`src/rtl/mem_port_arbiter_pkg.sv`:
```
// Shared state encoding and defaults for the IF/MEM single-port memory arbiter.
package mem_port_arbiter_pkg;

    typedef enum logic [2:0] {
        ST_IDLE    = 3'd0,
        ST_D_BUSY  = 3'd1,
        ST_I_BUSY  = 3'd2,
        ST_I_DRAIN = 3'd3,
        ST_DONE    = 3'd4
    } arb_state_t;

    localparam int TIMEOUT_DEF = 255;
    localparam int CNTW_DEF    = 8;

    // States in which a memory request is outstanding and the wait counter runs
    function automatic logic is_busy(input arb_state_t s);
        return (s == ST_D_BUSY) || (s == ST_I_BUSY) || (s == ST_I_DRAIN);
    endfunction

endpackage

```
`src/rtl/arb_wait_cnt.sv`:
```
// Saturating wait counter with clear/enable; o_tc flags the cycle that reaches TIMEOUT.
module arb_wait_cnt #(
    parameter int CNTW    = 8,
    parameter int TIMEOUT = 255
) (
    input  logic i_clk,
    input  logic i_rst,
    input  logic i_clr,
    input  logic i_en,
    output logic o_tc
);

    localparam logic [CNTW-1:0] SAT_VAL = '1;
    localparam logic [CNTW-1:0] TC_VAL  = CNTW'(TIMEOUT - 1);

    logic [CNTW-1:0] r_cnt;

    always_ff @(posedge i_clk or posedge i_rst) begin
        if (i_rst) begin
            r_cnt <= '0;
        end else if (i_clr) begin
            r_cnt <= '0;
        end else if (i_en && (r_cnt != SAT_VAL)) begin
            r_cnt <= r_cnt + 1'b1;
        end
    end

    // Asserted on the wait cycle whose increment would make the count equal TIMEOUT
    assign o_tc = i_en && (r_cnt == TC_VAL);

endmodule

```
`src/rtl/mem_port_arbiter.sv`:
```
// Arbitrates one single-port memory between instruction fetch and load/store, with
// flush cancellation of fetches, pipeline stall generation and a sticky timeout flag.
module mem_port_arbiter
    import mem_port_arbiter_pkg::*;
#(
    parameter int DWIDTH  = 32,
    parameter int AWIDTH  = 32,
    parameter int TIMEOUT = TIMEOUT_DEF,
    parameter int CNTW    = CNTW_DEF
) (
    input  logic              clk,
    input  logic              rst,
    input  logic              if_req,
    input  logic [AWIDTH-1:0] if_addr,
    output logic [DWIDTH-1:0] if_rdata,
    output logic              if_ready,
    input  logic              d_req,
    input  logic              d_we,
    input  logic [AWIDTH-1:0] d_addr,
    input  logic [DWIDTH-1:0] d_wdata,
    output logic [DWIDTH-1:0] d_rdata,
    output logic              d_ready,
    input  logic              flush,
    output logic              mem_req,
    output logic              mem_we,
    output logic [AWIDTH-1:0] mem_addr,
    output logic [DWIDTH-1:0] mem_wdata,
    input  logic [DWIDTH-1:0] mem_rdata,
    input  logic              mem_ack,
    output logic              stall_o,
    output logic              err
);

    arb_state_t        r_state;
    logic              r_mem_req;
    logic              r_mem_we;
    logic [AWIDTH-1:0] r_mem_addr;
    logic [DWIDTH-1:0] r_mem_wdata;
    logic [DWIDTH-1:0] r_if_rdata;
    logic [DWIDTH-1:0] r_d_rdata;
    logic              r_if_ready;
    logic              r_d_ready;
    logic              r_err;

    logic w_busy;
    logic w_grant_d;
    logic w_grant_i;
    logic w_tc;

    // After a timeout no new grants are issued, so the requester stays stalled until reset
    assign w_busy    = is_busy(r_state);
    assign w_grant_d = (r_state == ST_IDLE) && !r_err && d_req && !r_d_ready;
    assign w_grant_i = (r_state == ST_IDLE) && !r_err && !w_grant_d &&
                       if_req && !flush && !r_if_ready;

    arb_wait_cnt #(
        .CNTW    (CNTW),
        .TIMEOUT (TIMEOUT)
    ) u_wait_cnt (
        .i_clk (clk),
        .i_rst (rst),
        .i_clr (w_grant_d || w_grant_i),
        .i_en  (w_busy && !mem_ack),
        .o_tc  (w_tc)
    );

    always_ff @(posedge clk or posedge rst) begin
        if (rst) begin
            r_state     <= ST_IDLE;
            r_mem_req   <= 1'b0;
            r_mem_we    <= 1'b0;
            r_mem_addr  <= '0;
            r_mem_wdata <= '0;
            r_if_rdata  <= '0;
            r_d_rdata   <= '0;
            r_if_ready  <= 1'b0;
            r_d_ready   <= 1'b0;
            r_err       <= 1'b0;
        end else begin
            r_if_ready <= 1'b0;
            r_d_ready  <= 1'b0;
            case (r_state)
                ST_IDLE: begin
                    if (w_grant_d) begin
                        r_state     <= ST_D_BUSY;
                        r_mem_req   <= 1'b1;
                        r_mem_we    <= d_we;
                        r_mem_addr  <= d_addr;
                        r_mem_wdata <= d_wdata;
                    end else if (w_grant_i) begin
                        r_state    <= ST_I_BUSY;
                        r_mem_req  <= 1'b1;
                        r_mem_we   <= 1'b0;
                        r_mem_addr <= if_addr;
                    end
                end
                ST_D_BUSY: begin
                    if (mem_ack) begin
                        r_mem_req <= 1'b0;
                        if (!r_mem_we) begin
                            r_d_rdata <= mem_rdata;
                        end
                        r_d_ready <= 1'b1;
                        r_state   <= ST_DONE;
                    end else if (w_tc) begin
                        r_mem_req <= 1'b0;
                        r_err     <= 1'b1;
                        r_state   <= ST_IDLE;
                    end
                end
                ST_I_BUSY: begin
                    // An ack coinciding with a flush completes the bus cycle but drops the data
                    if (mem_ack) begin
                        r_mem_req <= 1'b0;
                        if (flush) begin
                            r_state <= ST_IDLE;
                        end else begin
                            r_if_rdata <= mem_rdata;
                            r_if_ready <= 1'b1;
                            r_state    <= ST_DONE;
                        end
                    end else if (w_tc) begin
                        r_mem_req <= 1'b0;
                        r_err     <= 1'b1;
                        r_state   <= ST_IDLE;
                    end else if (flush) begin
                        r_state <= ST_I_DRAIN;
                    end
                end
                ST_I_DRAIN: begin
                    if (mem_ack) begin
                        r_mem_req <= 1'b0;
                        r_state   <= ST_IDLE;
                    end else if (w_tc) begin
                        r_mem_req <= 1'b0;
                        r_err     <= 1'b1;
                        r_state   <= ST_IDLE;
                    end
                end
                ST_DONE: begin
                    r_state <= ST_IDLE;
                end
                default: begin
                    r_state <= ST_IDLE;
                end
            endcase
        end
    end

    assign mem_req   = r_mem_req;
    assign mem_we    = r_mem_we;
    assign mem_addr  = r_mem_addr;
    assign mem_wdata = r_mem_wdata;
    assign if_rdata  = r_if_rdata;
    assign if_ready  = r_if_ready;
    assign d_rdata   = r_d_rdata;
    assign d_ready   = r_d_ready;
    assign err       = r_err;

    // Drops on the ready-pulse cycle so the pipeline advances exactly then
    assign stall_o = !rst && ((d_req && !r_d_ready) || (if_req && !r_if_ready && !flush));

endmodule

```
`config.mk`:
```
export PLATFORM = asap7
export DESIGN_NAME = mem_port_arbiter
export DESIGN_NICKNAME = d
export VERILOG_FILES = /design/src/rtl/mem_port_arbiter_pkg.sv /design/src/rtl/arb_wait_cnt.sv /design/src/rtl/mem_port_arbiter.sv
export SDC_FILE = /design/constraint.sdc
export NUM_CORES = 1
export LEC_CHECK = 0
export BUFFER_PORTS_ARGS = -buffer_cell BUFx2_ASAP7_75t_R
export CAP_MARGIN = 5
export CORE_UTILIZATION = 38
export CORNER = BC
export CTS_CLUSTER_DIAMETER = 25
export CTS_CLUSTER_SIZE = 25
export DETAILED_ROUTE_END_ITERATION = 6
export PLACE_DENSITY_LB_ADDON = 0.12
export SETUP_SLACK_MARGIN = 15.0
export SYNTH_ARGS = -nofsm -noshare
export SYNTH_HDL_FRONTEND = slang
export SYNTH_SLANG_ARGS = --single-unit
```
`constraint.sdc`:
```
# times in ps, capacitances in fF
create_clock -name clk -period 620 [get_ports clk]
set_input_delay 31 -clock clk [delete_from_list [all_inputs] [get_ports clk]]
set_output_delay 31 -clock clk [all_outputs]
set_load 2 [all_outputs]
```
==> impl_metrics.csv, run 1 <==
group,metric,value,unit
outcome,status,"completed",
place,place.gp.congestion,0.533,
timing,fmax,2880,MHz
pwr,irDropWorstVdd,5180,uV
cells_and_area,regArea,54.6,sq um
setup_path,required,666,ps
floorplan,rows,60,
routing,wl_per_cell,1.78,microns
global_routing,grt_overflow_total,0,
clock_network,clk_path_buf_depth,2,
cells_and_area,drive_gt1_share,55.4,%
yosys,yosys_register_bits,144,
global_routing,grt_first_pass_wirelength,3930,microns
timing,maxSlewHeadroom,31.1,%
setup_path,cp-end-kind,"flop",
job,maxCapViolations,0,
routing,via_per_inst,5.96,
routing,firstDrtPassIters,4,
floorplan,io_pins,269,
global_routing,grt_max_degree,65,
floorplan,core-area,263,sq um
clock_network,clk_latency,62,ps
timing,worstMarginPinSlew,220,ps
routing,totalWireLength,2510,microns
floorplan,die_w,18.3,microns
clock_network,cts_resized,0,
cells_and_area,num_antenna_cells,0,
place,io_buffers,268,
pwr,p_leak,70.2,nW
yosys,yosys_warnings,1,
clock_network,clock_sinks,144,
floorplan,dieArea,334,sq um
place,hpwlAfterDp,1720,microns
cells_and_area,fillerInstances,1414,
yosys,synthCells,690,
global_routing,grt_usage,8.97,%
yosys,yosysSeqAreaShare,54.1,%
timing,setup_slack,273,ps
timing,rsz0062_at_grt,"no",
routing,vias,8382,
yosys,avgSynthCellArea,0.146,sq um
floorplan,die_y,18.3,microns
floorplan,start_util,38.3,%
yosys,synth_ff_type,"DFFASRHQNx1",
yosys,async_reset_ff_share,100,%
timing,tns,0,ps
yosys,syn_area,101,sq um
cells_and_area,multiInputGateArea,35.9,sq um
cells_and_area,final_nets,1409,
setup_path,worstPathArrival,393,ps
clock_network,tritoncts,"done",
timing,min_period,347,ps
clock_network,cts_root_buffer,"BUFx4",
cells_and_area,syn2layout_area_growth,44.7,%
pwr,pwr_density_cell,13600,nW/um^2
clock_network,clk_pin_slew,16,ps
timing,hold_viol,0,
pwr,power.total,0.00198,W
timing,fin_crit_sh,56.0,%
timing,finalSetupViolations,0,
hold_path,hold_class,"in -> reg",
yosys,synth_cell_types,33,
setup_path,crit_fanout,37,
clock_network,htreeDepth,4,
place,place_ws,293,ps
clock_network,cts_buffers,17,
routing,drc,0,
global_routing,grt_pass1_vias,7720,
timing,maxSlewViolCount,0,
setup_path,crit_type,"reg -> reg",
routing,drt_iter0_markers,128,
setup_path,startpoint_type,"flop",
timing,skew,3.45,ps
routing,postRouteAntennaNets,0,
-- layout by cell type (no fill, tap or decap), types with 2 or more instances in the layout --
cell and count:
OA22x2 32, OA211x2 4, BUFx10 16, AO32x1 2, AND4x1 4, NAND2x1 39, DFFASRHQNx1 144, OR5x1 3
NOR2x1 2, INVx3 4, BUFx2 466, BUFx3 2, AND3x1 4, OR4x1 2, OR3x1 7, OA21x2 131
INVx5 6, AOI22x1 2, OR2x2 33, OAI21x1 3, AND2x2 6, INVx4 4, INVx1 144, TIEHIx1 144
AND5x1 2, AO21x1 69
-- kinds of logic after synthesis --
| family | count (synthesis) | share of synthesized area (%) |
|---|---|---|
| AND/OR/NAND/NOR | 108 | 9.86 |
| other | 1 | 0.0434 |
| flip-flops | 144 | 54.1 |
| AO/OA/AOI/OAI | 246 | 25.7 |
| buffers and inverters | 191 | 10.2 |
-- through the flow --
step / cell area (sq um) / hold slack, ps / cells / util (%)
global route: 146 / 0.797 / 1407 / 55.4
floorplan: 107 / 35.5 / 833 / -
finish: 146 / 3.75 / 1407 / 55.4
CTS: 146 / 0.571 / 1406 / 55.4
detailed placement: 126 / 39.7 / 1178 / 48.0
global placement: 126 / 38.5 / 1178 / 48.0
-- power breakdown --
group | switching [W] | internal [W]
clock network | 0.000156 | 0.000179
registers | 0.0000732 | 0.000600
logic | 0.000459 | 0.000510
total | 0.000689 | 0.00129
-- repair_timing --
action	in CTS	in global routing
hold endpoints to repair	173	8
hold buffers	196	1
setup buffers	0	0
-- synthesized netlist by cell type (2+ instances only) --
master,n,share of area (%)
AND4x1,4,0.40
OR4x1,3,0.30
AO32x1,2,0.23
OR3x1,7,0.61
AO21x1,69,6.0
BUFx2,25,1.8
OA21x2,131,13
BUFx6f,4,0.58
OAI21x1,3,0.35
NAND2x1,39,3.4
NOR2x1,2,0.17
OA211x2,4,0.46
AOI22x1,2,0.29
BUFx3,13,1.1
AND2x2,6,0.52
OR2x2,33,2.9
OA22x2,32,4.6
OR5x1,3,0.35
BUFx4f,3,0.35
INVx1,145,6.3
DFFASRHQNx1,144,54
AND5x1,2,0.23
AND3x1,4,0.35
-- routing by layer --
metal  part of all wire [%]  vias to the layer above  global-route usage (%)  routed length, microns
M3                       44                      556                    16.1                    1100
M6                        0                        0                       0                       0
M5                      4.1                        0                    2.75                     104
M7                        0                        -                       0                       0
M2                       40                     4453                    21.7                    1010
M4                       12                      125                    4.14                     298
M1                        -                     3248                       -                       -
-- flip-flops by register name, indices dropped and copies added, names as in the netlist --
signal and count:
d_rdata 32, if_rdata 32, mem_addr 32, mem_wdata 32, u_wait_cnt.r_cnt 8, r_state 3, d_ready 1, err 1
if_ready 1, mem_req 1, mem_we 1
-- layout make-up --
class | count | share of cell area, %
clock buffers | 19 | 2.52
clock inverters | 13 | 0.979
inverters | 146 | 4.42
multi-input cells | 354 | 24.6
flip-flops and latches | 144 | 37.4
well taps | 120 | 2.40
tie cells | 144 | 4.32
repair buffers | 467 | 23.4
-- final timing paths --
| check | cells past startpoint | slack (ps) | start | endpoint |
|---|---|---|---|---|
| setup / recovery | 3 | 273 | r_state[1]$_DFFE_PP0P_ | mem_wdata[6]$_DFFE_PP0P_ |
| hold / removal | 4 | 4 | mem_rdata[3] | if_rdata[3]$_DFFE_PP0P_ |
| setup reg to reg | 3 | 273 | r_state[1]$_DFFE_PP0P_ | mem_wdata[6]$_DFFE_PP0P_ |
| hold reg to reg | 1 | 39 | mem_req$_DFFE_PP0P_ | mem_req$_DFFE_PP0P_ |
| max in group asynchronous | 5 | 502 | rst | d_rdata[12]$_DFFE_PP0P_ |
| min in group asynchronous | 4 | 10 | rst | mem_wdata[26]$_DFFE_PP0P_ |
-- worst max-delay path: stages (launching register included) --
cell and delay [ps]:
DFFASRHQNx1 62, AND3x1 80, NAND2x1 126, OA21x2 35
(Power assumes the default switching activity.)
==> run 2: changes to the inputs <==
- ABC_AREA: unset -> 1
- clock period: 620 -> 310 ps (I/O delays scaled with it)
==> run 2 against run 1 <==
  * Sequential power grew 89%
  * Non-clock buffer count grew 226
  * Design area grew 13%
  * Final cell count grew 18%
  * Count of clock-buffer cells in the layout shrank 1
  * Worst hold slack lost 3.2 ps
  * Register-to-register slack lost 240 ps
  * Die area grew 0.32%
  * Combinational power grew 110%
  * Setup slack lost 240 ps
  * Flip-flop and latch count is the same
  * Power grew 100%
  * Largest power group unchanged
==> impl_metrics.csv, run 2 <==
group,metric,value,unit
floorplan,die_y,18.3,microns
yosys,synth_top_area_share,53.9,%
setup_path,critical-path-max-stage-delay,56,ps
routing,totalWireLength,2840,microns
clock_network,tritoncts,"done",
setup_path,ff2ff_path_depth,8,
pwr,combPwrFrac,50.5,%
pwr,pwr-share-seq,32.0,%
yosys,synth.most_common_cell,"INVx1",
cells_and_area,layout_commonest_cell,"BUFx2",
setup_path,worstPathArrival,326,ps
timing,maxSlewViolCount,0,
pwr,power.net_switching,0.00155,W
routing,via_per_inst,5.84,
cells_and_area,final_nets,1656,
yosys,avgSynthCellArea,0.143,sq um
global_routing,grt_overflow_total,0,
setup_path,critPathSlowestCell,"DFFASRHQNx1",
cells_and_area,drive_gt1_share,48.4,%
setup_path,worstPathCellList,"AND4x1 > BUFx3 > AND2x4 > BUFx3 > NOR2x1 > BUFx2 > OAI22x1 > BUFx2",
cells_and_area,final_util,62.5,%
yosys,yosysSeqAreaShare,53.9,%
floorplan,start_util,38.4,%
routing,firstDrtPassIters,4,
yosys,yosys_warnings,1,
floorplan,io_pins,269,
pwr,p_int,0.00241,W
setup_path,path_buf_inv,4,
place,hpwlAfterDp,1790,microns
clock_network,clk_latency,63,ps
pwr,switching_share,39.1,%
yosys,syn_area,101,sq um
pwr,pwr_density_cell,24000,nW/um^2
cells_and_area,layout_common_cells,"BUFx2, INVx1, DFFASRHQNx1, TIEHIx1, AO21x1",
cells_and_area,syn2layout_area_growth,62.7,%
timing,tns,0,ps
timing,min_period,279,ps
yosys,synthTopCellsByArea,"DFFASRHQNx1, AO21x1, AND3x1",
routing,drt_iter0_markers,174,
timing,whs,0.497,ps
timing,finalSetupViolations,0,
place,place.gp.congestion,0.534,
setup_path,required,357,ps
yosys,synthCells,710,
routing,vias,9653,
timing,hold_viol,0,
setup_path,reg2reg_setup_slack,31,ps
yosys,synth_ff_type,"DFFASRHQNx1",
hold_path,whs_path_depth,6,
global_routing,grt_first_pass_wirelength,4240,microns
place,place_inst,1213,
place,post_dp_cell_area,129,sq um
clock_network,clock_sinks,144,
global_routing,grt_max_degree,49,
global_routing,grt_usage,9.63,%
floorplan,dieArea,336,sq um
clock_network,cts_setup_buffers,0,
hold_path,min_to,"u_wait_cnt.r_cnt[5]$_DFFE_PP0P_",
clock_network,cts_root_buffer,"BUFx4",
timing,skew,4.01,ps
routing,drc,0,
cells_and_area,finalInstanceArea,165,sq um
yosys,yosys_register_bits,144,
yosys,yosysTopAreaCell,"DFFASRHQNx1",
yosys,async_reset_ff_share,100,%
job,maxCapViolations,0,
clock_network,postCtsHoldBufs,250,
pwr,pwr-share-clk,17.5,%
setup_path,crit_fanout,34,
clock_network,cts_buffers,17,
cells_and_area,fin_cells,1654,
place,io_buffers,268,
clock_network,htreeDepth,4,
timing,maxSlewHeadroom,61.2,%
floorplan,core-area,263,sq um
pwr,p_leak,77.1,nW
routing,postRouteAntennaNets,0,
global_routing,grt_pass1_vias,8679,
hold_path,hp-start,"if_req",
setup_path,path_delay_family,"buffers and inverters",
pwr,irDropWorstVdd,9700,uV
setup_path,crit_type,"reg -> reg",
setup_path,startpoint_type,"flop",
yosys,synthTopCellsByCount,"INVx1, DFFASRHQNx1, AO21x1",
outcome,status,"completed",
floorplan,rows,60,
cells_and_area,num_antenna_cells,0,
yosys,synth_cell_types,25,
clock_network,clk_pin_slew,13,ps
setup_path,cp-end-kind,"flop",
timing,fmax,3590,MHz
clock_network,cts_resized,0,
floorplan,die_w,18.3,microns
timing,worstMarginPinSlew,124,ps
hold_path,hold_class,"in -> reg",
timing,rsz0062_at_grt,"no",
routing,wl_per_cell,1.72,microns
clock_network,clk_path_buf_depth,2,
setup_path,worstReg2RegEnd,"mem_addr[26]$_DFFE_PP0P_",
timing,fin_crit_sh,89.9,%
setup_path,r2r_start,"r_state[1]$_DFFE_PP0P_",
-- run 2: cell types whose count changed after synthesis, moves of 12 or more --
| cell | previous run | this run |
|---|---|---|
| NOR2x1 | 2 | 57 |
| OA21x2 | 131 | 0 |
| INVx1 | 145 | 157 |
| OAI22x1 | 0 | 32 |
| OR2x2 | 33 | 1 |
| OAI21x1 | 3 | 42 |
| OA22x2 | 32 | 1 |
| NAND2x1 | 39 | 18 |
| AND3x1 | 4 | 85 |
| AO21x1 | 69 | 102 |
-- run 2: power by group through the flow --
stage | clock (W) | combinational (W) | sequential [W]
6_report | 0.000691 | 0.00200 | 0.00127
3_3_place_gp | 0 | 0.00171 | 0.00128
3_5_place_dp | 0 | 0.00171 | 0.00128
2_1_floorplan | 0 | 0.00125 | 0.00126
5_1_grt | 0.000722 | 0.00209 | 0.00128
4_1_cts | 0.000700 | 0.00194 | 0.00127
-- run 2: per-stage QoR --
step	power (W)	setup WS, ps
after CTS	0.00391	32.8
final	0.00396	31.2
after global routing	0.00410	21.2
after floorplan	0.00252	84.0
after global placement	0.00298	60.8
after detailed placement	0.00299	57.4
-- run 2: final cells by class --
class | instances | area [sq um]
fillers | 1447 | 98.7
flip-flops and latches | 144 | 54.6
repair buffers | 693 | 51.0
multi-input cells | 363 | 36.0
inverters | 158 | 6.98
tie cells | 144 | 6.30
clock buffers | 18 | 3.54
well taps | 120 | 3.50
clock inverters | 14 | 2.71
-- run 2: worst min-delay path, cell delays in order --
cell     delay (ps)
BUFx2            10
NAND2x1           7
OAI21x1          13
NAND2x2          12
OAI21x1           8
OAI21x1           7
-- run 2: logic make-up after synthesis --
| kind of cell | count (synthesis) | synth area share (%) |
|---|---|---|
| buffers and inverters | 202 | 10.4 |
| AO/OA/AOI/OAI | 186 | 19.6 |
| AND/OR/NAND/NOR | 175 | 15.7 |
| flip-flops | 144 | 53.9 |
| XOR/XNOR | 2 | 0.317 |
| other | 1 | 0.0432 |
-- run 2: per-layer routing --
| layer | track usage (%) | share of wire [%] | wire length (microns) |
|---|---|---|---|
| M2 | 22.4 | 37 | 1060 |
| M3 | 18.3 | 48 | 1360 |
| M4 | 3.32 | 9.8 | 279 |
| M5 | 3.62 | 4.8 | 136 |
| M6 | 0 | 0 | 0 |
| M7 | 0 | 0 | 0 |
-- run 2: how the worst max path moves through the flow --
stage | startpoint | endpoint | depth (start not counted)
2_1_floorplan | rst | stall_o | 2
3_3_place_gp | r_state[1]$_DFFE_PP0P_ | mem_addr[25]$_DFFE_PP0P_ | 6
3_5_place_dp | r_state[1]$_DFFE_PP0P_ | mem_addr[25]$_DFFE_PP0P_ | 6
4_1_cts | r_state[1]$_DFFE_PP0P_ | mem_addr[20]$_DFFE_PP0P_ | 8
5_1_grt | r_state[1]$_DFFE_PP0P_ | mem_addr[26]$_DFFE_PP0P_ | 8
6_report | r_state[1]$_DFFE_PP0P_ | mem_addr[26]$_DFFE_PP0P_ | 8
==> run 3: changes to the inputs <==
- RECOVER_POWER: unset -> 25
==> run 3 against run 2 <==
  * Setup slack gained 0.39 ps
  * Clock power is essentially flat
  * Count of clock-buffer cells in the layout is the same
  * Clock skew is essentially flat
  * Via count grew 0.15%
  * Core utilization shrank 0.072 points
  * Critical path type unchanged
  * Largest power group unchanged
  * Highest routed layer unchanged
==> impl_metrics.csv, run 3 (synthesis results as in run 2) <==
group,metric,value,unit
timing,worstMarginPinSlew,291,ps
timing,hold_viol,0,
timing,fin_crit_sh,89.8,%
cells_and_area,drive_gt1_share,48.4,%
setup_path,path_delay_family,"buffers and inverters",
timing,setup_slack,31.6,ps
pwr,power.total,0.00396,W
setup_path,required,357,ps
clock_network,clk_latency,63,ps
hold_path,hold_class,"in -> reg",
timing,tns,0,ps
global_routing,grt_overflow_total,0,
pwr,irDropWorstVdd,9710,uV
floorplan,die_w,18.3,microns
setup_path,worstPathArrival,325,ps
place,hpwlAfterDp,1790,microns
place,io_buffers,268,
routing,postRouteAntennaNets,0,
routing,drt_iter0_markers,161,
timing,finalSetupViolations,0,
cells_and_area,syn2layout_area_growth,62.5,%
timing,rsz0062_at_grt,"no",
global_routing,grt_first_pass_wirelength,4240,microns
cells_and_area,final_nets,1656,
timing,maxSlewViolCount,0,
setup_path,r2r_start,"r_state[1]$_DFFE_PP0P_",
clock_network,clk_path_buf_depth,2,
place,place_ws,57.4,ps
pwr,p_leak,76.9,nW
clock_network,htreeDepth,4,
setup_path,reg2reg_setup_slack,32,ps
routing,vias,9667,
timing,maxSlewHeadroom,8.93,%
cells_and_area,layout_common_cells,"BUFx2, INVx1, DFFASRHQNx1, TIEHIx1, AO21x1",
hold_path,min_to,"u_wait_cnt.r_cnt[5]$_DFFE_PP0P_",
clock_network,cts_root_buffer,"BUFx4",
floorplan,dieArea,336,sq um
pwr,pwr_density_cell,24100,nW/um^2
clock_network,clk_pin_slew,13,ps
job,maxCapViolations,0,
setup_path,crit_type,"reg -> reg",
floorplan,core-area,263,sq um
setup_path,critical-path-max-stage-delay,56,ps
routing,firstDrtPassIters,4,
global_routing,grt_pass1_vias,8679,
setup_path,path_buf_inv,4,
hold_path,whs_path_depth,6,
routing,totalWireLength,2850,microns
setup_path,worstReg2RegEnd,"mem_addr[3]$_DFFE_PP0P_",
setup_path,worstPathCellList,"AND4x1 > BUFx3 > AND2x4 > BUFx3 > NOR2x1 > BUFx2 > OAI22x1 > BUFx2",
cells_and_area,layout_commonest_cell,"BUFx2",
setup_path,startpoint_type,"flop",
cells_and_area,num_antenna_cells,0,
floorplan,die_y,18.3,microns
setup_path,crit_fanout,34,
clock_network,cts_setup_buffers,0,
floorplan,io_pins,269,
clock_network,postCtsHoldBufs,250,
setup_path,ff2ff_path_depth,8,
floorplan,rows,60,
global_routing,grt_usage,9.63,%
clock_network,tritoncts,"done",
routing,via_per_inst,5.84,
global_routing,grt_max_degree,49,
hold_path,hp-start,"if_req",
setup_path,crit_cells,8,
clock_network,clock_sinks,144,
outcome,status,"completed",
floorplan,start_util,38.4,%
setup_path,cp-end-kind,"flop",
routing,wl_per_cell,1.72,microns
clock_network,cts_buffers,17,
clock_network,cts_resized,0,
timing,skew,4.01,ps
timing,min_period,278,ps
timing,fmax,3590,MHz
setup_path,critPathSlowestCell,"DFFASRHQNx1",
routing,drc,0,
place,place.gp.congestion,0.534,
-- run 3: cell count changes in the layout (fill, tap and decap cells not counted) --
cell	previous run	this run
BUFx2	677	680
BUFx6f	4	2
BUFx3	12	11
INVx1	156	157
INVx3	4	3
-- run 3: worst max path at each step --
stage / startpoint / endpoint / slack, ps
after floorplan: rst / stall_o / 84
after global placement: r_state[1]$_DFFE_PP0P_ / mem_addr[25]$_DFFE_PP0P_ / 61
final: r_state[1]$_DFFE_PP0P_ / mem_addr[3]$_DFFE_PP0P_ / 32
after CTS: r_state[1]$_DFFE_PP0P_ / mem_addr[20]$_DFFE_PP0P_ / 33
after detailed placement: r_state[1]$_DFFE_PP0P_ / mem_addr[25]$_DFFE_PP0P_ / 57
after global routing: r_state[1]$_DFFE_PP0P_ / mem_addr[26]$_DFFE_PP0P_ / 21
-- run 3: report_power, final --
| part | internal (W) | switching [W] | total (W) |
|---|---|---|---|
| registers | 0.00112 | 0.000150 | 0.00127 |
| clock network | 0.000355 | 0.000336 | 0.000691 |
| logic | 0.000936 | 0.00106 | 0.00200 |
| total | 0.00241 | 0.00155 | 0.00396 |
-- run 3: area by class of cell --
cell class / instances / area (sq um)
Timing Repair Buffer: 693 / 50.8
Inverter: 158 / 6.95
Tie cell: 144 / 6.30
Tap cell: 120 / 3.50
Clock inverter: 14 / 2.71
Multi-Input combinational cell: 363 / 36.0
Fill cell: 1452 / 98.9
Sequential cell: 144 / 54.6
Clock buffer: 18 / 3.54
-- run 3: per-layer routing --
layer  up-vias  share of wire, %  GRT usage, %  wire [microns]
M7           -                 0             0               0
M6           0                 0             0               0
M5           0               4.8          3.62             136
M4         133               9.7          3.32             276
M3         646                48          18.3            1370
M2        5160                37          22.4            1070
M1        3728                 -             -               -
-- run 3: worst min-delay path, delay by kind of cell --
| family | cells | cell delay [ps] |
|---|---|---|
| buf+inv | 1 | 10 |
| simple gates | 2 | 19 |
| compound gates | 3 | 28 |
-- run 3: through the flow --
step / area, sq um / hold slack (ps) / std cells / util, %
after floorplan: 107 / 17.5 / 853 / -
after global placement: 129 / 30.1 / 1213 / 48.8
after detailed placement: 129 / 30.4 / 1213 / 48.8
after CTS: 153 / -26.7 / 1495 / 58.1
after global routing: 164 / 0.450 / 1654 / 62.4
final: 164 / 0.745 / 1654 / 62.4
